`src/rtl/iddr_deser.sv`:
```
// rtl/iddr_deser.sv - DDR input capture (Q1/Q2) with a 1:2N deserializer and word slip
// Define IDDR_WORD_PARITY_EN to add the WORD_PAR output (even parity of WORD).
module iddr_deser #(
  parameter string DDR_CLK_EDGE = "SAME_EDGE_PIPELINED",
  parameter logic  INIT_Q1      = 1'b0,
  parameter logic  INIT_Q2      = 1'b0,
  parameter int    WORD_PAIRS   = 4
) (
  input  logic                    C,
  input  logic                    RN,
  input  logic                    CE,
  input  logic                    D,
  input  logic                    S,
  input  logic                    ALIGN,
  output logic                    Q1,
  output logic                    Q2,
  output logic [2*WORD_PAIRS-1:0] WORD,
`ifdef IDDR_WORD_PARITY_EN
  output logic                    WORD_PAR,
`endif
  output logic                    WORD_VALID
);

  localparam int W  = 2 * WORD_PAIRS;
  localparam int CW = ($clog2(WORD_PAIRS) < 1) ? 1 : $clog2(WORD_PAIRS);
  localparam logic [CW-1:0] LAST = CW'(WORD_PAIRS - 1);
  localparam bit OPP  = (DDR_CLK_EDGE == "OPPOSITE_EDGE");
  localparam bit SAME = (DDR_CLK_EDGE == "SAME_EDGE");

  logic          r;
  logic          f;
  logic          q1;
  logic          q2;
  logic          pair_ok;
  logic [W-3:0]  shift;
  logic [CW-1:0] cnt;
  logic [W-1:0]  nxt;

  // Word as it would look if the pair {r, f} were shifted in now.
  assign nxt = {shift, r, f};

  assign Q1 = OPP ? r : q1;
  assign Q2 = OPP ? f : q2;

  always_ff @(negedge C or negedge RN) begin
    if (!RN) begin
      f <= INIT_Q2;
    end else if (S) begin
      f <= 1'b1;
    end else if (CE) begin
      f <= D;
    end
  end

  // pair_ok stays low until a real rise sample exists, so reset values never enter a word.
  always_ff @(posedge C or negedge RN) begin
    if (!RN) begin
      r          <= INIT_Q1;
      q1         <= INIT_Q1;
      q2         <= INIT_Q2;
      pair_ok    <= 1'b0;
      shift      <= '0;
      cnt        <= '0;
      WORD       <= '0;
      WORD_VALID <= 1'b0;
`ifdef IDDR_WORD_PARITY_EN
      WORD_PAR   <= 1'b0;
`endif
    end else if (S) begin
      r          <= 1'b1;
      q1         <= 1'b1;
      q2         <= 1'b1;
      pair_ok    <= 1'b1;
      cnt        <= '0;
      WORD_VALID <= 1'b0;
    end else if (CE) begin
      r          <= D;
      q1         <= SAME ? D : r;
      q2         <= f;
      pair_ok    <= 1'b1;
      WORD_VALID <= 1'b0;
      if (pair_ok && !ALIGN) begin
        shift <= nxt[W-3:0];
        if (cnt == LAST) begin
          cnt        <= '0;
          WORD       <= nxt;
          WORD_VALID <= 1'b1;
`ifdef IDDR_WORD_PARITY_EN
          WORD_PAR   <= ^nxt;
`endif
        end else begin
          cnt <= cnt + 1'b1;
        end
      end
    end else begin
      WORD_VALID <= 1'b0;
    end
  end

endmodule

```
`config.mk`:
```
export PLATFORM = ihp-sg13g2
export DESIGN_NAME = iddr_deser
export DESIGN_NICKNAME = d
export VERILOG_FILES = /design/src/rtl/iddr_deser.sv
export SDC_FILE = /design/constraint.sdc
export NUM_CORES = 1
export LEC_CHECK = 0
export BUFFER_PORTS_ARGS = -buffer_cell sg13g2_buf_4
export CAP_MARGIN = 20
export CORE_AREA = 17 17 80 83
export CTS_BUF_LIST = sg13g2_buf_4
export DETAILED_ROUTE_END_ITERATION = 16
export DIE_AREA = 0 0 97 100
export SKIP_LAST_GASP = 1
export SLEW_MARGIN = 20
export SYNTH_ARGS = -nofsm -noshare
export SYNTH_HDL_FRONTEND = slang
export SYNTH_SLANG_ARGS = --single-unit
export TNS_END_PERCENT = 10
```
`constraint.sdc`:
```
create_clock -name C -period 1.35 [get_ports C]
set_clock_uncertainty 0.2 [all_clocks]
set_input_delay 0.27 -clock C [delete_from_list [all_inputs] [get_ports C]]
set_output_delay 0.27 -clock C [all_outputs]
set_load 0.05 [all_outputs]
```
After elaboration in Yosys (flattened, before gate mapping)
Index checks and enable logic that the tools add are counted.
W data, S select, Z words.
{"block": "word_totals", "register_bits": 22, "output_inout_bits": 11}
{"block": "op_classes", "eq_ne": 1, "mux": 16, "n_reduce_logical": 7, "bitwise": 1, "n_addsub": 1}
{"operator": "$mux W1", "n": 12}
{"operator": "$mux W2", "n": 4}
{"operator": "$reduce_and A4 Y1", "n": 1}
{"operator": "$reduce_bool A2 Y1", "n": 2}
{"operator": "$reduce_and A3 Y1", "n": 1}
{"operator": "$add A2 B1 Y2 const B", "n": 1}
{"operator": "$eq A2 B2 Y1 const B", "n": 1}
{"operator": "$reduce_and A2 Y1", "n": 1}
{"operator": "$logic_and A1 B1 Y1", "n": 1}
{"operator": "$logic_not A1 Y1", "n": 1}
{"operator": "$not A1 Y1", "n": 1}

Longest topological paths before layout
Gate-level depths: netlist of run 1.
{"block": "depth", "ltp_word": 5, "depth_mapped": 5, "depth_no_buf": 3}

==> results of run 1 <==
[worst register-to-register path, stage by stage (launching register included)]
cell	delay (ns)
dfrbpq_2	0.19
inv_2	0.03
a21oi_2	0.05
or2_1	0.10
[power by group]
group	total, mW	internal (mW)	switching, mW
combinational	0.124	0.0667	0.0571
clock	0.290	0.145	0.144
sequential	0.986	0.958	0.0285
[cell families (layout without fill, tap and decap cells)]
family | after synthesis | in the layout | synth area share [%]
AOI/OAI and AO/OA | 7 | 7 | 3.98
xor gates and xnor gates | 1 | 1 | 0.910
buffers and inverters | 6 | 43 | 4.32
DFF | 22 | 22 | 67.6
muxes | 14 | 14 | 15.9
and+or+nand+nor | 11 | 11 | 7.28
[flip-flops by register name (all words and copies together), names as in the netlist]
name	count
shift	6
f	1
r	1
WORD_VALID	1
Q1	1
pair_ok	1
cnt	2
WORD	8
Q2	1
[cells in the final DEF (no fill, tap or decap)]
master,count
buf_8,2
buf_1,11
a21oi_2,2
nor2_2,1
nand3b_1,1
mux2_1,14
dfrbpq_1,21
a21oi_1,2
nor3_2,1
or3_2,2
or2_1,2
xnor2_1,1
nand2_1,1
inv_2,1
nor2_1,3
dfrbpq_2,1
o21ai_1,3
buf_4,22
buf_2,1
inv_1,6
[how the worst max path moves through the flow]
stage	startpoint	end	slack [ns]	depth (start not counted)
after floorplan	CE	f	-0.08	3
after global placement	D	f	-0.09	3
after detailed placement	D	f	-0.09	3
after CTS	f	shift[0]	-0.002	2
after global routing	f	Q2	-0.02	3
final	f	Q2	-0.006	3
[layer usage]
metal   part of all wire [%]  vias up  GRT usage [%]
Metal1                     -      299              -
Metal2                    54      223           9.75
Metal3                    45        4           6.23
Metal4                  0.22        0              0
Metal5                     0        -              0
[per-stage QoR]
step	cells	TNS (ns)	total power, mW	instance area (um^2)
2_1_floorplan	61	-0.0842	1.07	1600
3_3_place_gp	88	-0.222	1.12	1920
3_5_place_dp	88	-0.321	1.13	1920
4_1_cts	97	-0.00221	1.41	2030
5_1_grt	98	-0.0330	1.45	2030
6_report	98	-0.0106	1.40	2030
[timing repair]
action,4_1_cts,5_1_grt
hold endpoints to repair,0,0
gates resized for setup,3,0
setup buffers,1,1
endpoints found under the setup margin,2,3
[cell type report]
class / count / area, um^2 / share of cell area (%)
inverter: 3 / 18.1 / 0.892
timing repair buffer: 31 / 383 / 18.8
sequential: 22 / 1080 / 53.1
clock inverter: 4 / 21.8 / 1.07
clock buffer: 5 / 72.6 / 3.57
multi-input combinational: 33 / 459 / 22.6
==> reports/qor.csv, run 1 <==
metric,value,unit
yosys.cell_count.top_type,dfrbpq_1,
yosysTopAreaCellShare,67.6,%
cap_viol_max_count,0,
worstPathBufferInverterCount,1,
ys_seq_area_share,67.6,%
synth_area,1590,um^2
first_iter_violations,42,
synthesis.nets,67,
max-clock-path-buffers,2,
die_y,100,um
cpPeakStageDelay,0.19,ns
ios,17,
final_util,53.9,%
detail-route-antenna-nets,0,
gp_congestion,0.476,
drcViolationCount,0,
slew_headroom,91.1,%
yosys_warnings,1,
tritoncts,built,
drv_fanout,0,
grt_usage,3.87,%
synthTopCellsByCount,"22 x dfrbpq_1, 14 x mux2_1, 4 x a21oi_1, 4 x inv_1",
htree_levels,2,
vias,526,
synth_cell_types,14,
wl_metal4,5,um
fp.dieW,97,um
hpwlAfterDp,1740,um
areaGrowthSynthToFinish,27.5,%
holdPathStages,4,
postSynthCellCount,61,
crit_arrival,1.23,ns
whs,0.113,ns
viasPerCell,5.37,
grt_max_degree,9,
wl_per_cell,23.1,um
crit_family,flip-flops,
overflow,0,
clk_pin_slew,0.05,ns
wl_metal2,1230,um
syn_area_per_cell,26.1,um^2
rsz0062_at_grt,true,
slowest_stage,dfrbpq_2,
final-setup-viol-count,3,
finalHoldViolations,0,
ff2ff_setup_slack,-0.006,ns
path_max_fanout,2,
regToRegEndpoint,Q2,
grt_pass1_wl,3820,um
clkSinkCount,22,
r2r_cells,3,
dpl_worst_slack,-0.0885,ns
antenna_found_initial,0,
hold_path.startpoint,S,
grt_pass1_vias,603,
hold_end,r,
hold_buffers,0,
power.density,688,nW/um^2
synthTopCellsByArea,"dfrbpq_1 68%, mux2_1 16%, buf_8 3.0%, a21oi_1 2.3%, or3_2 1.8%",
cp.required,1.23,ns
crit_chain,inv_2 > a21oi_2 > or2_1,
synth_flop_cell,dfrbpq_1,
wirelength,2270,um
min_path_type,in -> reg,
worst_pin_slew,0.223,ns
regToRegStartpoint,f,
well_tap_count,0,
cp-end-kind,register,
setup_ws,-0.00558,ns
core-area,3770,um^2
worstSetupPathType,reg -> reg,
drt_pass1_iterations,4,
start_util,42.3,%
dieArea,9700,um^2
violations,negative setup slack,
wl_metal3,1030,um
layout-drive-gt1-share,33.7,%
slew_viol_final,0,
peakVddDrop,1.67,mV
diodes,0,
status,"complete, but fails checks",
portBuffers,16,
synth-seq-cells,22,
clk_latency,0.19,ns
synth_top_area_cell,dfrbpq_1,
cts-root-buf,buf_4,
leakagePower,124,nW
num_rows,16,
start_kind,register,
numCtsBuffers,5,
nNetsFinal,103,
nFillCells,195,
(Power assumes the default switching activity.)
==> run 2, diff against run 1 <==
Settings changed: SETUP_SLACK_MARGIN set to 0.5.
==> run 2 against run 1 <==
  * The flow still finishes with violations (negative setup slack)
  * Via count grew 20%
  * Sequential share of layout area shrank 3.9 points
  * Global-route usage grew 0.62 points
  * Worst setup slack lost 0.018 ns
  * Non-clock buffer count grew 18
  * Clock-buffer cell count is the same
  * Die area is the same
  * First-iteration DRC count grew 17%
  * Clock power is essentially flat
  * Flip-flop and latch count is the same
  * Hold slack gained 0.0075 ns
  * Utilization grew 4.2 points
==> reports/qor.csv, run 2 (synthesis results as in run 1) <==
metric,value,unit,change
antenna_found_initial,0,,unchanged
grt_max_degree,9,,unchanged
cpPeakStageDelay,0.20,ns,about the same
clk_latency,0.20,ns,about the same
layout_common_cells,"31 x buf_1, 21 x dfrbpq_1, 18 x buf_4",,
min_path_type,reg -> reg,,
worstSetupPathType,reg -> reg,,
gp_congestion,0.474,,-0.32%
ios,17,,unchanged
portBuffers,16,,unchanged
ff2ff_setup_slack,-0.02,ns,-0.02 ns
regToRegEndpoint,Q2,,
setup_ws,-0.0237,ns,-0.0181 ns
slew_headroom,91.8,%,+0.68 points
timing.fmax,731,MHz,
wl_per_cell,23.1,um,-0.21%
detail-route-antenna-nets,0,,unchanged
status,"complete, but fails checks",,
cap_viol_max_count,0,,unchanged
hold_end,shift[4],,
numCtsBuffers,5,,unchanged
die_y,100,um,unchanged
rsz0062_at_grt,true,,
cp.required,1.23,ns,about the same
num_rows,16,,unchanged
holdPathStages,1,,-3
hpwlAfterDp,1740,um,+0.29%
first_iter_violations,49,,+17%
regToRegStartpoint,f,,
fp.dieW,97,um,unchanged
drcViolationCount,0,,unchanged
cts-root-buf,buf_4,,
fin_total_pwr,1.43,mW,+1.8%
viasPerCell,5.44,,+1.3%
max-clock-path-buffers,2,,unchanged
grt_usage,4.49,%,+0.62 points
final-setup-viol-count,4,,+1
peakVddDrop,3.22,mV,+93%
largestRegisters,"WORD: 8 flops, shift: 6 flops, cnt: 2 flops",,
path_max_fanout,3,,+1
finalHoldViolations,0,,unchanged
crit_family,flip-flops,,
core-area,3770,um^2,unchanged
worst_pin_slew,0.206,ns,-0.0171 ns
nFillCells,199,,+2.1%
r2r_cells,3,,unchanged
grt_pass1_vias,658,,+9.1%
leakagePower,114,nW,-8.7%
crit_arrival,1.25,ns,+0.02 ns
clkSinkCount,22,,unchanged
dieArea,9700,um^2,unchanged
slowest_stage,dfrbpq_2,,
vias,631,,+20%
fin_crit,1.37,ns,
drv_fanout,0,,unchanged
overflow,0,,unchanged
grt_pass1_wl,4420,um,+16%
drt_pass1_iterations,4,,unchanged
final_common_cell,buf_1,,
nNetsFinal,121,,+17%
dpl_worst_slack,-0.0999,ns,-0.0114 ns
largest_register_ffs,8,,unchanged
areaGrowthSynthToFinish,37.5,%,
cp-end-kind,register,,
diodes,0,,unchanged
largest_register,WORD,,
wirelength,2680,um,+18%
fin_crit_sh,102,%,
worstPathBufferInverterCount,1,,unchanged
violations,negative setup slack,,
clk_pin_slew,0.04,ns,about the same
tritoncts,built,,
hold_path.startpoint,shift[4],,
slew_viol_final,0,,unchanged
power.density,650,nW/um^2,-5.6%
hold_buffers,0,,unchanged
crit_chain,inv_4 > a21oi_2 > or2_1,,
layout-drive-gt1-share,26.7,%,-6.9 points
start_util,42.3,%,unchanged
well_tap_count,0,,unchanged
htree_levels,2,,unchanged
start_kind,register,,
[run 2: through the flow]
step	util (%)	hold WS (ns)	setup TNS (ns)	instance area, um^2	cells
2_1_floorplan	-	0.0829	-0.0837	1600	61
3_3_place_gp	50.0	0.108	-0.570	1890	86
3_5_place_dp	50.0	0.112	-0.818	1890	86
4_1_cts	56.7	0.123	-0.00656	2140	115
5_1_grt	58.1	0.136	-0.203	2190	116
6_report	58.1	0.120	-0.0777	2190	116
[run 2: what timing repair did]
| action | CTS | global route |
|---|---|---|
| endpoints found under the setup margin | 48 | 50 |
| resized for setup | 2 | 5 |
| setup buffers | 21 | 1 |
| pin swaps | 2 | 1 |
[run 2: layer usage]
metal	up-vias	global-route usage [%]	routed length, um
Metal5	-	0	0
Metal4	0	0.213	91
Metal3	14	6.11	1090
Metal2	283	12.7	1500
Metal1	334	-	-
[run 2: cell type report]
class                   count  area, um^2  area share (%)
clock inverters             4        21.8           0.993
flip-flops and latches     22        1080            49.2
clock buffers               5        72.6            3.31
inverters                   3        21.8           0.993
repair buffers             49         539            24.6
multi-input cells          33         459            20.9
[run 2: worst max-delay path by stage]
stage          start  end  slack, ns  depth (start not counted)
6_report           f   Q2      -0.02                          3
5_1_grt            f    f      -0.09                         13
4_1_cts            f   Q2     -0.007                          3
3_5_place_dp       D    f       -0.1                          3
3_3_place_gp       D    f      -0.09                          3
2_1_floorplan     CE    f      -0.08                          3
[run 2: report_power, final]
part	total (mW)	internal, mW	switching, mW
clock network	0.291	0.145	0.146
logic	0.144	0.0806	0.0636
registers	0.989	0.958	0.0316
total	1.43	1.18	0.241
==> run 3, diff against run 2 <==
Settings changed: CORE_AREA 17 17 80 83 to 18 18 81 84, CTS_BUF_LIST sg13g2_buf_4 to sg13g2_buf_4 sg13g2_buf_8 sg13g2_buf_16, DIE_AREA 0 0 97 100 to 0 0 99 102.
==> run 3 against run 2 <==
  * The run still ends with negative setup slack unresolved
  * Clock-buffer cell count stayed put
  * Sequential share of layout area is 2.8 points higher
  * Die area is 4.1% higher
  * Final cell count is 14% lower
  * Hold slack lost 0.036 ns
  * Routed wire length shrank 16%
  * Register-to-register slack is essentially flat
  * Sequential power about the same
  * Critical path type unchanged
==> reports/qor.csv, run 3 (synthesis results as in run 1) <==
metric,value,unit,change
status,"complete, but fails checks",,
violations,negative setup slack,,
ios,17,,unchanged
leakagePower,137,nW,+20%
cpPeakStageDelay,0.20,ns,about the same
layout-drive-gt1-share,34.0,%,+7.3 points
cts-root-buf,buf_4,,
rsz0062_at_grt,true,,
wl_metal2,1210,um,-20%
hpwlAfterDp,1710,um,-1.9%
wl_per_cell,22.6,um,-2.3%
portBuffers,16,,unchanged
max-clock-path-buffers,2,,unchanged
r2r_cells,2,,-1
drt_pass1_iterations,2,,-2
tns,-0.0201,ns,+0.0575 ns
gp_congestion,0.479,,+1.1%
nNetsFinal,105,,-13%
clk_latency,0.19,ns,about the same
tritoncts,built,,
grt_pass1_vias,592,,-10%
grt_max_degree,9,,unchanged
start_util,39.8,%,-2.5 points
num_rows,17,,+1
whs,0.0845,ns,-0.0356 ns
fp.dieW,99,um,+2.1%
setup_ws,-0.0108,ns,+0.0129 ns
peakVddDrop,5.31,mV,+65%
postLayoutCellArea,2080,um^2,-5.2%
worstSetupPathType,reg -> reg,,
grt_usage,3.78,%,-0.72 points
first_iter_violations,24,,-51%
viasPerCell,5.23,,-3.9%
detail-route-antenna-nets,0,,unchanged
wl_metal3,1030,um,-4.7%
drcViolationCount,0,,unchanged
htree_levels,2,,unchanged
clkSinkCount,22,,unchanged
largest_register,WORD,,
die_y,102,um,+2.0%
layout_common_cells,"20 x dfrbpq_1, 20 x buf_4, 14 x mux2_1",,
largestRegisters,"WORD: 8 flops, shift: 6 flops, cnt: 2 flops",,
slew_headroom,91.6,%,-0.21 points
wl_metal4,13,um,-86%
slew_viol_final,0,,unchanged
wirelength,2260,um,-16%
drv_fanout,0,,unchanged
slowest_stage,dfrbpq_2,,
postPlaceCellArea,1890,um^2,unchanged
grt_pass1_wl,3920,um,-11%
largest_register_ffs,8,,unchanged
numCtsBuffers,5,,unchanged
dp.cells,86,,unchanged
core-area,4010,um^2,+6.2%
fin_cells,100,,-14%
cp-end-kind,register,,
start_kind,register,,
clk_pin_slew,0.05,ns,about the same
min_path_type,in -> reg,,
dieArea,10100,um^2,+4.1%
crit_arrival,1.24,ns,about the same
crit_chain,buf_2 > mux2_1,,
antenna_found_initial,0,,unchanged
final_util,51.9,%,-6.3 points
path_max_fanout,3,,unchanged
power.density,674,nW/um^2,+3.7%
well_tap_count,0,,unchanged
finalHoldViolations,0,,unchanged
worst_pin_slew,0.211,ns,+0.00533 ns
final-setup-viol-count,2,,-2
vias,523,,-17%
overflow,0,,unchanged
holdPathStages,3,,+2
cap_viol_max_count,0,,unchanged
areaGrowthSynthToFinish,30.4,%,
diodes,0,,unchanged
cp.required,1.23,ns,about the same
[run 3: path summary, 6_finish.rpt]
path / startpoint / to / slack (ns)
hold / removal: CE / r / 0.08
setup reg to reg: f / WORD[0] / -0.01
setup / recovery: f / WORD[0] / -0.01
hold reg to reg: WORD[5] / WORD[5] / 0.12
min in group asynchronous: RN / Q2 / 0.25
max in group asynchronous: RN / f / 0.20
[run 3: final cells by class]
| type | instances | area (um^2) |
|---|---|---|
| Fill cell | 217 | 1930 |
| Sequential cell | 22 | 1080 |
| Multi-Input combinational cell | 33 | 459 |
| Clock inverter | 4 | 21.8 |
| Timing Repair Buffer | 33 | 423 |
| Inverter | 3 | 21.8 |
| Clock buffer | 5 | 72.6 |
[run 3: timing repair]
item                                    4_1_cts  5_1_grt
resized for setup                             3        7
endpoints found under the setup margin       48       49
hold buffers                                  0        0
setup buffers                                 3        3
pin swaps                                     1        2
[run 3: per-layer routing]
metal   GRT usage (%)  vias to the layer above  part of all wire [%]
Metal4              0                        0                  0.58
Metal2           9.40                      217                    54
Metal5              0                        -                     0
Metal3           6.02                        2                    46
Metal1              -                      304                     -
[run 3: report_power, final]
group / switching [mW] / internal, mW
sequential: 0.0296 / 0.958
clock: 0.141 / 0.145
combinational: 0.0555 / 0.0713
[run 3: through the flow]
stage	worst slack, ns	power, mW
2_1_floorplan	-0.0837	1.07
3_3_place_gp	-0.0910	1.12
3_5_place_dp	-0.0978	1.12
4_1_cts	-0.00888	1.41
5_1_grt	-0.0423	1.46
6_report	-0.0108	1.40
[run 3: critical path, delay by kind of cell, from the launching register on]
family / cells / cell delay, ns
mux: 1 / 0.10
flops: 1 / 0.20
buf+inv: 1 / 0.08
